**config.mk**
```make
export PLATFORM = asap7
export DESIGN_NAME = ram_arbiter
export DESIGN_NICKNAME = d
export VERILOG_FILES = /design/src/rtl/ram_arbiter.sv
export SDC_FILE = /design/constraint.sdc
export NUM_CORES = 1
export LEC_CHECK = 0
export BUFFER_PORTS_ARGS = -buffer_cell BUFx3_ASAP7_75t_R
export CORE_ASPECT_RATIO = 2
export CORE_UTILIZATION = 40
export CORNER = TC
export CTS_CLUSTER_DIAMETER = 50
export DETAILED_ROUTE_END_ITERATION = 16
export PLACE_DENSITY_LB_ADDON = 0.2
export RECOVER_POWER = 50
export SLEW_MARGIN = 30
export SYNTH_ARGS = -nofsm -noshare
export SYNTH_HDL_FRONTEND = slang
export SYNTH_SLANG_ARGS = --single-unit
```
**constraint.sdc**
```tcl
# times in ps, capacitances in fF
create_clock -name clk_i -period 535 [get_ports clk_i]
set_clock_uncertainty 5 [all_clocks]
set_input_delay 53.5 -clock clk_i [delete_from_list [all_inputs] [get_ports clk_i]]
set_output_delay 53.5 -clock clk_i [all_outputs]
set_load 2 [all_outputs]
```
**src/rtl/ram_arbiter.sv**
```systemverilog
// Two-port round-robin arbiter in front of one single-port RAM.
// A granted request is latched, presented to the RAM for exactly one ACCESS
// cycle, and acknowledged with a one-cycle ack in the following DONE cycle.
// Read data is captured into a per-port output register.
//
// Ports:
//   clk_i, rst_i                  clock, synchronous active-high reset
//   reqN_i, wrN_i                 request / write-enable from port N
//   addrN_i, data_inN_i           access address / write data from port N
//   data_outN_o                   registered read data for port N
//   ackN_o                        one-cycle completion pulse for port N
//   ram_en_o, ram_wr_o            RAM enable / write strobe
//   ram_addr_o, ram_data_in_o     latched address / write data to the RAM
//   ram_data_out_i                combinational RAM read data
module ram_arbiter #(
  parameter int unsigned DATA_BITS = 8,
  parameter int unsigned ADDR_BITS = 8
) (
  input  logic                 clk_i,
  input  logic                 rst_i,
  input  logic                 req0_i,
  input  logic                 req1_i,
  input  logic                 wr0_i,
  input  logic                 wr1_i,
  input  logic [ADDR_BITS-1:0] addr0_i,
  input  logic [ADDR_BITS-1:0] addr1_i,
  input  logic [DATA_BITS-1:0] data_in0_i,
  input  logic [DATA_BITS-1:0] data_in1_i,
  output logic [DATA_BITS-1:0] data_out0_o,
  output logic [DATA_BITS-1:0] data_out1_o,
  output logic                 ack0_o,
  output logic                 ack1_o,
  output logic                 ram_en_o,
  output logic                 ram_wr_o,
  output logic [ADDR_BITS-1:0] ram_addr_o,
  output logic [DATA_BITS-1:0] ram_data_in_o,
  input  logic [DATA_BITS-1:0] ram_data_out_i
);

  typedef enum logic [1:0] {StIdle, StAccess, StDone} state_e;

  state_e               state_q;
  logic                 grant_q;
  logic                 last_q;
  logic                 ack0_q, ack1_q;
  logic                 ram_en_q, ram_wr_q;
  logic [ADDR_BITS-1:0] ram_addr_q;
  logic [DATA_BITS-1:0] ram_data_q;
  logic [DATA_BITS-1:0] data_out0_q, data_out1_q;

  logic                 arb_valid;
  logic                 arb_port;
  logic                 sel_wr;
  logic [ADDR_BITS-1:0] sel_addr;
  logic [DATA_BITS-1:0] sel_data;

  // Arbitration: in DONE the just-served port is masked, so only the other
  // port can be granted back-to-back.
  always_comb begin
    arb_valid = 1'b0;
    arb_port  = 1'b0;
    unique case (state_q)
      StIdle: begin
        if (req0_i || req1_i) begin
          arb_valid = 1'b1;
          arb_port  = (req0_i && req1_i) ? ~last_q : req1_i;
        end
      end
      StDone: begin
        arb_port  = ~grant_q;
        arb_valid = grant_q ? req0_i : req1_i;
      end
      default: ;
    endcase
    sel_wr   = arb_port ? wr1_i      : wr0_i;
    sel_addr = arb_port ? addr1_i    : addr0_i;
    sel_data = arb_port ? data_in1_i : data_in0_i;
  end

  // ram_addr_q / ram_data_q double as the latched request fields; ram_wr_q is
  // the latched write flag and is only ever high during ACCESS.
  always_ff @(posedge clk_i) begin
    if (rst_i) begin
      state_q     <= StIdle;
      grant_q     <= 1'b0;
      last_q      <= 1'b1;
      ack0_q      <= 1'b0;
      ack1_q      <= 1'b0;
      ram_en_q    <= 1'b0;
      ram_wr_q    <= 1'b0;
      ram_addr_q  <= '0;
      ram_data_q  <= '0;
      data_out0_q <= '0;
      data_out1_q <= '0;
    end else begin
      ack0_q   <= 1'b0;
      ack1_q   <= 1'b0;
      ram_en_q <= 1'b0;
      ram_wr_q <= 1'b0;
      unique case (state_q)
        StIdle, StDone: begin
          if (arb_valid) begin
            grant_q    <= arb_port;
            ram_addr_q <= sel_addr;
            ram_data_q <= sel_data;
            ram_wr_q   <= sel_wr;
            ram_en_q   <= 1'b1;
            state_q    <= StAccess;
          end else begin
            state_q <= StIdle;
          end
        end
        StAccess: begin
          if (!ram_wr_q) begin
            if (grant_q) data_out1_q <= ram_data_out_i;
            else         data_out0_q <= ram_data_out_i;
          end
          if (grant_q) ack1_q <= 1'b1;
          else         ack0_q <= 1'b1;
          last_q  <= grant_q;
          state_q <= StDone;
        end
        default: state_q <= StIdle;
      endcase
    end
  end

  assign data_out0_o   = data_out0_q;
  assign data_out1_o   = data_out1_q;
  assign ack0_o        = ack0_q;
  assign ack1_o        = ack1_q;
  assign ram_en_o      = ram_en_q;
  assign ram_wr_o      = ram_wr_q;
  assign ram_addr_o    = ram_addr_q;
  assign ram_data_in_o = ram_data_q;

endmodule
```
==> reports/results.ini, run 1 <==
[setup_path]
cp_max_fo = 19
cp_num_buf_inv = 1
crit_arrival_ps = 340
critPathLaunchType = flip-flop
crit_type = reg -> reg
cp-endpoint = ram_data_in_o[7]
timing.rr.end = ram_data_in_o[7]
cp-end-kind = flip-flop
worstSetupPathDepth = 5
timing.rr.start = grant_q
r2r_slack_ps = 244
crit_start = grant_q
cp_slowest_cell = AO221x1
crit_required_ps = 584
worst_path_dominant_cell_family = compound AO/OA/AOI/OAI gates
crit_chain = OAI21x1 > AO221x1 > OR2x6 > INVx8 > AO21x2
slowest_delay_ps = 85
r2r_cells = 5

[sta]
slew_violations = 0
setup_viol_count_final = 0
fin_crit_sh_pct = 54.4
setup_slack_ps = 244
hold_violations = 0
rsz0062_at_grt = false
worstMarginPinSlew_ps = 137
setup_tns_ps = 0
period_minus_slack_ps = 291
fmax_ghz = 3.44
max_slew_margin_pct = 57.3
whs_ps = 11.5

[routing]
antenna_left = 0
drt_iter0_drc = 31
wl_um = 555
drt-pass1-iter-count = 3
drc = 0
vias = 2025
via_per_inst = 5.33
post_drt_wl_per_cell_um = 1.46

[yosys]
syn_inst = 221
yosysSeqAreaShare_pct = 43.4
synth.most_common_cell = INVx1
async_flop_share_pct = 0
synth.avg_cell_area_sq_um = 0.122
synth_seq_cells = 40
ys_warn_count = 1
synth_common_cells = 45 x INVx1, 40 x DFFHQNx1, 35 x AND3x1, 27 x AO21x1, 20 x NAND2x1
synthTopCellsByArea = DFFHQNx1 43%, AND3x1 11%, AO21x1 8.8%
synthDistinctLibCells = 21
synth.largest_area_cell = DFFHQNx1
synth_fp_nets = 267
synth_area_sq_um = 26.9
synth_top_area_share_pct = 43.4
ys.flop_type = DFFHQNx1

[run]
maxCapViolCount = 0

[power]
power_switching_share_pct = 26.4
p_clk_share_pct = 28.7
p_per_area_nw_per_um2 = 6310
p_comb_share_pct = 24.9
vdd_drop_max_mv = 4.22
p_total_uw = 224
leakage_nw = 31.9
pwr-share-seq_pct = 46.4
net-switching-power_uw = 59.1
internal-power_uw = 165

[status]
status = completed

[clock_network]
htree_levels = 2
post_cts_resize_count = 0
clkTransAtPathRegs_ps = 22
clk_latency_ps = 56
cts_buffers = 5
ctsLongestPathBuffers = 2
hold_buffers = 0
cts_tree = done
post-cts-setup-buffers = 0
clkSinkCount = 40
root_buffer = BUFx4

[floorplan]
ios = 82
start_util_pct = 41.4
dieWidth_um = 7.79
dieHeight_um = 13.6
core_sq_um = 64.9
rows = 42
die_area_sq_um = 106

[place]
placedCellCount = 370
pre_cts_ws_ps = 247
placed_cell_area_sq_um = 34.7
dp_hpwl_um = 426
io_buffers = 81
finalWeightedCongestion = 0.498

[cells_and_area]
area_growth_pct = 32.1
instances_no_fill = 380
final_util_pct = 54.7
antennaDiodeCount = 0
drive_gt1_share_pct = 41.2
design_area_sq_um = 35.5
layout.nets = 341

[grt]
track_usage_pct = 6.80
grt_max_degree = 35
grt_pass1_wl_um = 888
grt_pass1_vias = 2056
gr-total-overflow = 0

[worst_hold_path]
hold_path_depth = 2
hold_class = in -> reg

-- worst reg2reg max path, delay by kind of cell (launching register included) --
kind | cells | stage delay [ps]
buffers and inverters | 1 | 13
AO/OA/AOI/OAI | 3 | 137
AND/OR/NAND/NOR | 1 | 55
flip-flops | 1 | 80
-- cell usage in the layout (no fill, tap or decap) --
cell type	instances
AND2x2	1
AND3x1	35
AO21x1	27
AO21x2	9
AO221x1	1
AOI21x1	1
BUFx10	2
BUFx2	34
BUFx3	47
BUFx4	5
BUFx4f	1
BUFx6f	2
DFFHQNx1	40
INVx1	45
INVx8	1
NAND2x1	20
NAND2x2	2
NOR2x1	1
OA211x2	16
OA21x2	1
OAI21x1	1
OR2x6	1
OR3x1	3
-- cell families after synthesis --
family	Yosys count	share of synthesized area [%]
buf+inv	62	14.3
simple gates	63	21.3
flops	40	43.4
compound gates	56	21.0
-- area by class of cell --
| type | count | area (sq um) |
|---|---|---|
| inverters | 46 | 2.11 |
| clock buffers | 8 | 1.04 |
| flip-flops and latches | 40 | 11.7 |
| multi-input cells | 119 | 11.3 |
| fillers | 427 | 29.4 |
| repair buffers | 83 | 6.88 |
| well taps | 84 | 2.45 |
-- registers in the layout, summed over array words and instances (netlist names) --
| signal | cells |
|---|---|
| ack0_o | 1 |
| ack1_o | 1 |
| data_out0_o | 8 |
| data_out1_o | 8 |
| grant_q | 1 |
| last_q | 1 |
| ram_addr_o | 8 |
| ram_data_in_o | 8 |
| ram_en_o | 1 |
| ram_wr_o | 1 |
| state_q | 2 |
-- power by group through the flow --
stage | Clock [mW] | Combinational (mW) | Sequential, mW
6_report | 0.0643 | 0.0557 | 0.104
3_3_place_gp | 0 | 0.0578 | 0.108
3_5_place_dp | 0 | 0.0581 | 0.108
5_1_grt | 0.0681 | 0.0587 | 0.105
2_1_floorplan | 0 | 0.0424 | 0.107
4_1_cts | 0.0653 | 0.0583 | 0.104
-- worst min-delay path by stage --
stage | startpoint | end
floorplan | rst_i | last_q
global placement | ram_data_in_o[3] | ram_data_in_o[3]
detailed placement | ram_data_in_o[4] | ram_data_in_o[4]
CTS | rst_i | last_q
global route | rst_i | last_q
finish | rst_i | last_q
-- routing by layer --
metal | routed length [um] | vias up | GRT usage (%)
M5 | 40 | 0 | 3.97
M1 | - | 860 | -
M2 | 173 | 1008 | 11.2
M3 | 281 | 116 | 13.9
M6 | 0 | 0 | 0
M7 | 0 | - | 0
M4 | 60 | 41 | 4.34
Note: power is estimated with default switching activity, not from simulation.
==> inputs of run 2 (changes only) <==
- clock period: 535 -> 240 ps (I/O delays scaled with it)
==> run 2 against run 1 <==
Effect of this change:
- combinational power rose to 2.5 times the previous value
- setup slack worse by 240 ps
- critical path depth up 1
==> reports/results.ini, run 2 (synthesized netlist as in run 1, its figures left out) <==
[floorplan]
ios = 82  ; unchanged
dieHeight_um = 13.6  ; unchanged
core_sq_um = 64.9  ; unchanged
die_area_sq_um = 106  ; unchanged
dieWidth_um = 7.79  ; unchanged
start_util_pct = 41.4  ; unchanged
rows = 42  ; unchanged

[sta]
rsz0062_at_grt = false
slew_violations = 0  ; unchanged
setup_tns_ps = 0  ; unchanged
fin_crit_sh_pct = 97.1  ; +43 points
max_slew_margin_pct = 77.0  ; +20 points
fmax_ghz = 4.29  ; +25%
setup_viol_count_final = 0  ; unchanged
period_minus_slack_ps = 233  ; -58.1 ps
worstMarginPinSlew_ps = 73.5  ; -63.2 ps
hold_violations = 0  ; unchanged

[clock_network]
ctsLongestPathBuffers = 2  ; unchanged
htree_levels = 2  ; unchanged
cts_buffers = 5  ; unchanged
clkSinkCount = 40  ; unchanged
clk_latency_ps = 56  ; about the same
root_buffer = BUFx4
clkTransAtPathRegs_ps = 24  ; +2 ps
cts_tree = done

[place]
placedCellCount = 379  ; +2.4%
io_buffers = 81  ; unchanged
dp_hpwl_um = 435  ; +2.0%
finalWeightedCongestion = 0.507  ; +1.7%

[worst_hold_path]
hold_class = in -> reg

[setup_path]
crit_arrival_ps = 284  ; -56 ps
worst_path_dominant_cell_family = flip-flops
crit_type = reg -> reg
cp_max_fo = 19  ; unchanged
cp_num_buf_inv = 1  ; unchanged
critPathLaunchType = flip-flop
crit_chain = NAND2x1 > AO21x2 > NAND2x2 > BUFx3 > AOI21x1 > OA21x2
slowest_delay_ps = 77  ; -8 ps
r2r_slack_ps = 7  ; -237 ps
cp-end-kind = flip-flop
cp_slowest_cell = DFFHQNx2
crit_required_ps = 291  ; -293 ps

[grt]
grt_pass1_vias = 2184  ; +6.2%
grt_pass1_wl_um = 917  ; +3.3%
grt_max_degree = 24  ; -31%
gr-total-overflow = 0  ; unchanged
track_usage_pct = 6.97  ; +0.17 points

[cells_and_area]
layout.nets = 376  ; +10%
antennaDiodeCount = 0  ; unchanged
final_common_cell = BUFx3
fillers = 372  ; -13%
area_growth_pct = 42.8
drive_gt1_share_pct = 48.6  ; +7.4 points
final_cell_mix = 59 x BUFx3, 53 x BUFx2, 43 x INVx1, 38 x DFFHQNx1, 35 x AND3x1
instances_no_fill = 415  ; +9.2%

[routing]
m4_length_um = 58  ; -3.3%
via_per_inst = 5.17  ; -3.1%
vias = 2144  ; +5.9%
wl_um = 574  ; +3.4%
drt-pass1-iter-count = 2  ; -1
antenna_left = 0  ; unchanged
m3_wirelength_um = 293  ; +4.3%
drt_iter0_drc = 14  ; -55%
post_drt_wl_per_cell_um = 1.38  ; -5.3%
drc = 0  ; unchanged
wl_m2_um = 179  ; +3.5%

[status]
status = completed

[power]
vdd_drop_max_mv = 8.87  ; +110%
leakage_nw = 35.8  ; +12%
p_per_area_nw_per_um2 = 12800  ; +100%

[run]
maxCapViolCount = 0  ; unchanged

-- run 2: cell types whose count changed in the layout (fill, tap and decap cells not counted) --
cell / before / now
DFFHQNx2: 0 / 2
INVx1: 45 / 43
BUFx6f: 2 / 6
BUFx3: 47 / 59
BUFx2: 34 / 53
BUFx4f: 1 / 2
BUFx10: 2 / 0
DFFHQNx1: 40 / 38
INVx2: 0 / 2
INVx3: 0 / 1
-- run 2: worst reg2reg max path, stage by stage (launching register included) --
cell and delay [ps]:
DFFHQNx2 77, NAND2x1 13, AO21x2 32, NAND2x2 39, BUFx3 34, AOI21x1 9
OA21x2 24
-- run 2: worst paths after layout --
kind                                 endpoint  depth (start not counted)        from
worst max-delay path                 ram_wr_o                          6  state_q[1]
worst min-delay path            ram_addr_o[6]                          3  addr1_i[6]
worst max register to register       ram_wr_o                          6  state_q[1]
worst min register to register     state_q[1]                          2  state_q[0]
-- run 2: layout make-up --
class	count	area (sq um)	share of cell area [%]
tap	84	2.45	6.39
sequential	40	11.7	30.5
clock buffer	7	0.744	1.94
clock inverter	1	0.0729	0.190
timing repair buffer	118	9.90	25.8
multi-input combinational	119	11.3	29.6
inverter	46	2.14	5.59
-- run 2: what timing repair did --
action                     CTS  global route
hold endpoints to repair    31             4
gates resized for setup      0             3
hold buffers                23             4
setup buffers                0             1
setup endpoints to repair    0            18
-- run 2: per-layer routing --
metal	vias up	GRT usage [%]	part of all wire (%)
M7	-	0	0
M6	0	0	0
M5	0	3.78	7.5
M4	38	4.26	10
M3	109	14.7	51
M2	1067	11.4	31
M1	930	-	-
-- run 2: per-stage QoR --
| step | total power [mW] | area (sq um) | setup slack (ps) | utilization [%] | hold WS, ps |
|---|---|---|---|---|---|
| after floorplan | 0.333 | 26.9 | 1.75 | - | 24.7 |
| after global placement | 0.377 | 35.8 | 3.58 | 55.2 | 43.1 |
| after detailed placement | 0.378 | 35.8 | -0.468 | 55.2 | 43.9 |
| after CTS | 0.498 | 38.3 | 0.0570 | 59.0 | 0.0383 |
| after global routing | 0.508 | 38.3 | 0.145 | 59.1 | 0.474 |
| final | 0.492 | 38.3 | 7.07 | 59.1 | 2.40 |
-- run 2: where the power goes --
group | total (mW) | internal, mW | switching (mW)
sequential | 0.231 | 0.223 | 0.00897
clock | 0.119 | 0.0546 | 0.0645
combinational | 0.141 | 0.0778 | 0.0632
==> inputs of run 3 (changes only) <==
- RECOVER_POWER: 50 -> 100
==> run 3 against run 2 <==
Effect of this change:
- global-route usage is the same
- cell count is the same
- design area shrank 0.91%
- routed wire length is the same
- maximum frequency shrank 0.22%
- power shrank 0.64%
- critical path depth is the same
- register-to-register slack is essentially flat
- sequential share of layout area grew 0.28 points
==> reports/results.ini, run 3 (synthesized netlist as in run 1, its figures left out) <==
[setup_path]
crit_chain = NAND2x1 > AO21x2 > NAND2x2 > BUFx3 > AOI21x1 > OA21x2
crit_type = reg -> reg
cp-end-kind = flip-flop
critPathLaunchType = flip-flop
r2r_cells = 6  ; unchanged
r2r_slack_ps = 7  ; about the same
cp_slowest_cell = DFFHQNx2
cp_max_fo = 19  ; unchanged
timing.rr.start = state_q[1]
slowest_delay_ps = 77  ; about the same
crit_required_ps = 291  ; about the same
cp_num_buf_inv = 1  ; unchanged
crit_arrival_ps = 285  ; about the same
worst_path_dominant_cell_family = flip-flops
timing.rr.end = ram_wr_o

[cells_and_area]
fillers = 381  ; +2.4%
drive_gt1_share_pct = 48.6  ; unchanged
multi_input_area_sq_um = 11.3  ; -0.51%
final_cell_mix = 65 x BUFx2, 49 x BUFx3, 43 x INVx1, 38 x DFFHQNx1, 35 x AND3x1
final-seq-area_sq_um = 11.7  ; unchanged
area_growth_pct = 41.5
final_common_cell = BUFx2
antennaDiodeCount = 0  ; unchanged
layout.nets = 376  ; unchanged

[clock_network]
cts_buffers = 5  ; unchanged
htree_levels = 2  ; unchanged
clkSinkCount = 40  ; unchanged
clk_latency_ps = 56  ; about the same
cts_tree = done
ctsLongestPathBuffers = 2  ; unchanged
root_buffer = BUFx4
clkTransAtPathRegs_ps = 24  ; about the same

[routing]
antenna_left = 0  ; unchanged
wl_um = 574  ; unchanged
post_drt_wl_per_cell_um = 1.38  ; unchanged
drc = 0  ; unchanged
drt_iter0_drc = 17  ; +3
via_per_inst = 5.20  ; +0.56%
drt-pass1-iter-count = 2  ; unchanged
vias = 2156  ; +0.56%

[power]
p_per_area_nw_per_um2 = 12900  ; +0.28%
pwr-share-seq_pct = 47.4  ; +0.3 points
p_comb_share_pct = 28.2  ; -0.5 points
p_total_uw = 489  ; -0.64%
net-switching-power_uw = 136  ; -0.48%
internal-power_uw = 352  ; -0.70%
p_clk_share_pct = 24.4  ; +0.2 points
vdd_drop_max_mv = 8.85  ; -0.22%
leakage_nw = 34.7  ; -3.2%
power_switching_share_pct = 27.9  ; +0.046 points

[sta]
rsz0062_at_grt = false
setup_slack_ps = 6.55  ; -0.522 ps
fmax_ghz = 4.28  ; -0.22%
slew_violations = 0  ; unchanged
whs_ps = 2.48  ; +0.0801 ps
hold_violations = 0  ; unchanged
setup_tns_ps = 0  ; unchanged
period_minus_slack_ps = 233  ; +0.522 ps
max_slew_margin_pct = 77.2  ; +0.13 points
fin_crit_sh_pct = 97.3  ; +0.22 points
setup_viol_count_final = 0  ; unchanged
worstMarginPinSlew_ps = 73.1  ; -0.419 ps

[floorplan]
start_util_pct = 41.4  ; unchanged
die_area_sq_um = 106  ; unchanged
dieWidth_um = 7.79  ; unchanged
dieHeight_um = 13.6  ; unchanged
ios = 82  ; unchanged
rows = 42  ; unchanged
core_sq_um = 64.9  ; unchanged

[run]
maxCapViolCount = 0  ; unchanged

[worst_hold_path]
worstHoldEndpoint = ram_addr_o[6]
hold_class = in -> reg
min_from = addr1_i[6]
hold_path_depth = 3  ; unchanged

[status]
status = completed

[place]
dp_hpwl_um = 435  ; unchanged
io_buffers = 81  ; unchanged
pre_cts_ws_ps = -0.468  ; unchanged
finalWeightedCongestion = 0.507  ; unchanged

[grt]
grt_pass1_vias = 2184  ; unchanged
grt_pass1_wl_um = 917  ; unchanged
grt_max_degree = 24  ; unchanged
track_usage_pct = 6.97  ; unchanged
gr-total-overflow = 0  ; unchanged

==> run 3: changes by cell type in the layout (fill, tap and decap cells not counted) <==
cell    previous run  this run
BUFx2             53        65
BUFx3             59        49
BUFx6f             6         4
OR2x4              0         1
OR2x6              1         0
==> run 3: area by class of cell <==
cell class / count / area share (%)
inverters: 46 / 5.64
multi-input cells: 119 / 29.7
clock inverters: 1 / 0.192
flip-flops and latches: 40 / 30.8
clock buffers: 7 / 1.96
well taps: 84 / 6.45
repair buffers: 118 / 25.3
==> run 3: tightest hold or removal path, delay by kind of cell <==
kind                   cells  cell delay, ps
buffers and inverters      1              13
AOI/OAI and AO/OA          2              42
==> run 3: stage by stage <==
step	instances	util, %	cell area (sq um)
finish	415	58.5	38.0
detailed placement	379	55.2	35.8
floorplan	221	-	26.9
global placement	379	55.2	35.8
CTS	410	59.0	38.3
global route	415	58.5	38.0
==> run 3: layer usage <==
| metal | vias up | global-route usage [%] | wire length [um] |
|---|---|---|---|
| M1 | 930 | - | - |
| M2 | 1070 | 11.4 | 180 |
| M3 | 118 | 14.7 | 290 |
| M4 | 38 | 4.26 | 59 |
| M5 | 0 | 3.78 | 43 |
| M6 | 0 | 0 | 0 |
| M7 | - | 0 | 0 |
==> run 3: how the worst max path moves through the flow <==
stage	startpoint	end	slack, ps	cells after the start
floorplan	state_q[0]	ram_wr_o	2	7
global placement	state_q[1]	grant_q	4	5
detailed placement	state_q[1]	grant_q	-0.5	5
CTS	state_q[1]	ram_addr_o[4]	0.06	6
global route	grant_q	ram_wr_o	0.1	6
finish	state_q[1]	ram_wr_o	7	6
==> run 3: what timing repair did <==
action                     4_1_cts  5_1_grt
setup buffers                    0        1
hold endpoints to repair        31        4
setup endpoints to repair        0       18
resized for setup                0        3
hold buffers                    23        4
==> run 3: power by group through the flow <==
stage | registers, mW | clock network [mW] | logic, mW
finish | 0.231 | 0.119 | 0.138
global placement | 0.240 | 0 | 0.138
floorplan | 0.238 | 0 | 0.0949
CTS | 0.231 | 0.122 | 0.145
global route | 0.232 | 0.127 | 0.146
detailed placement | 0.240 | 0 | 0.138
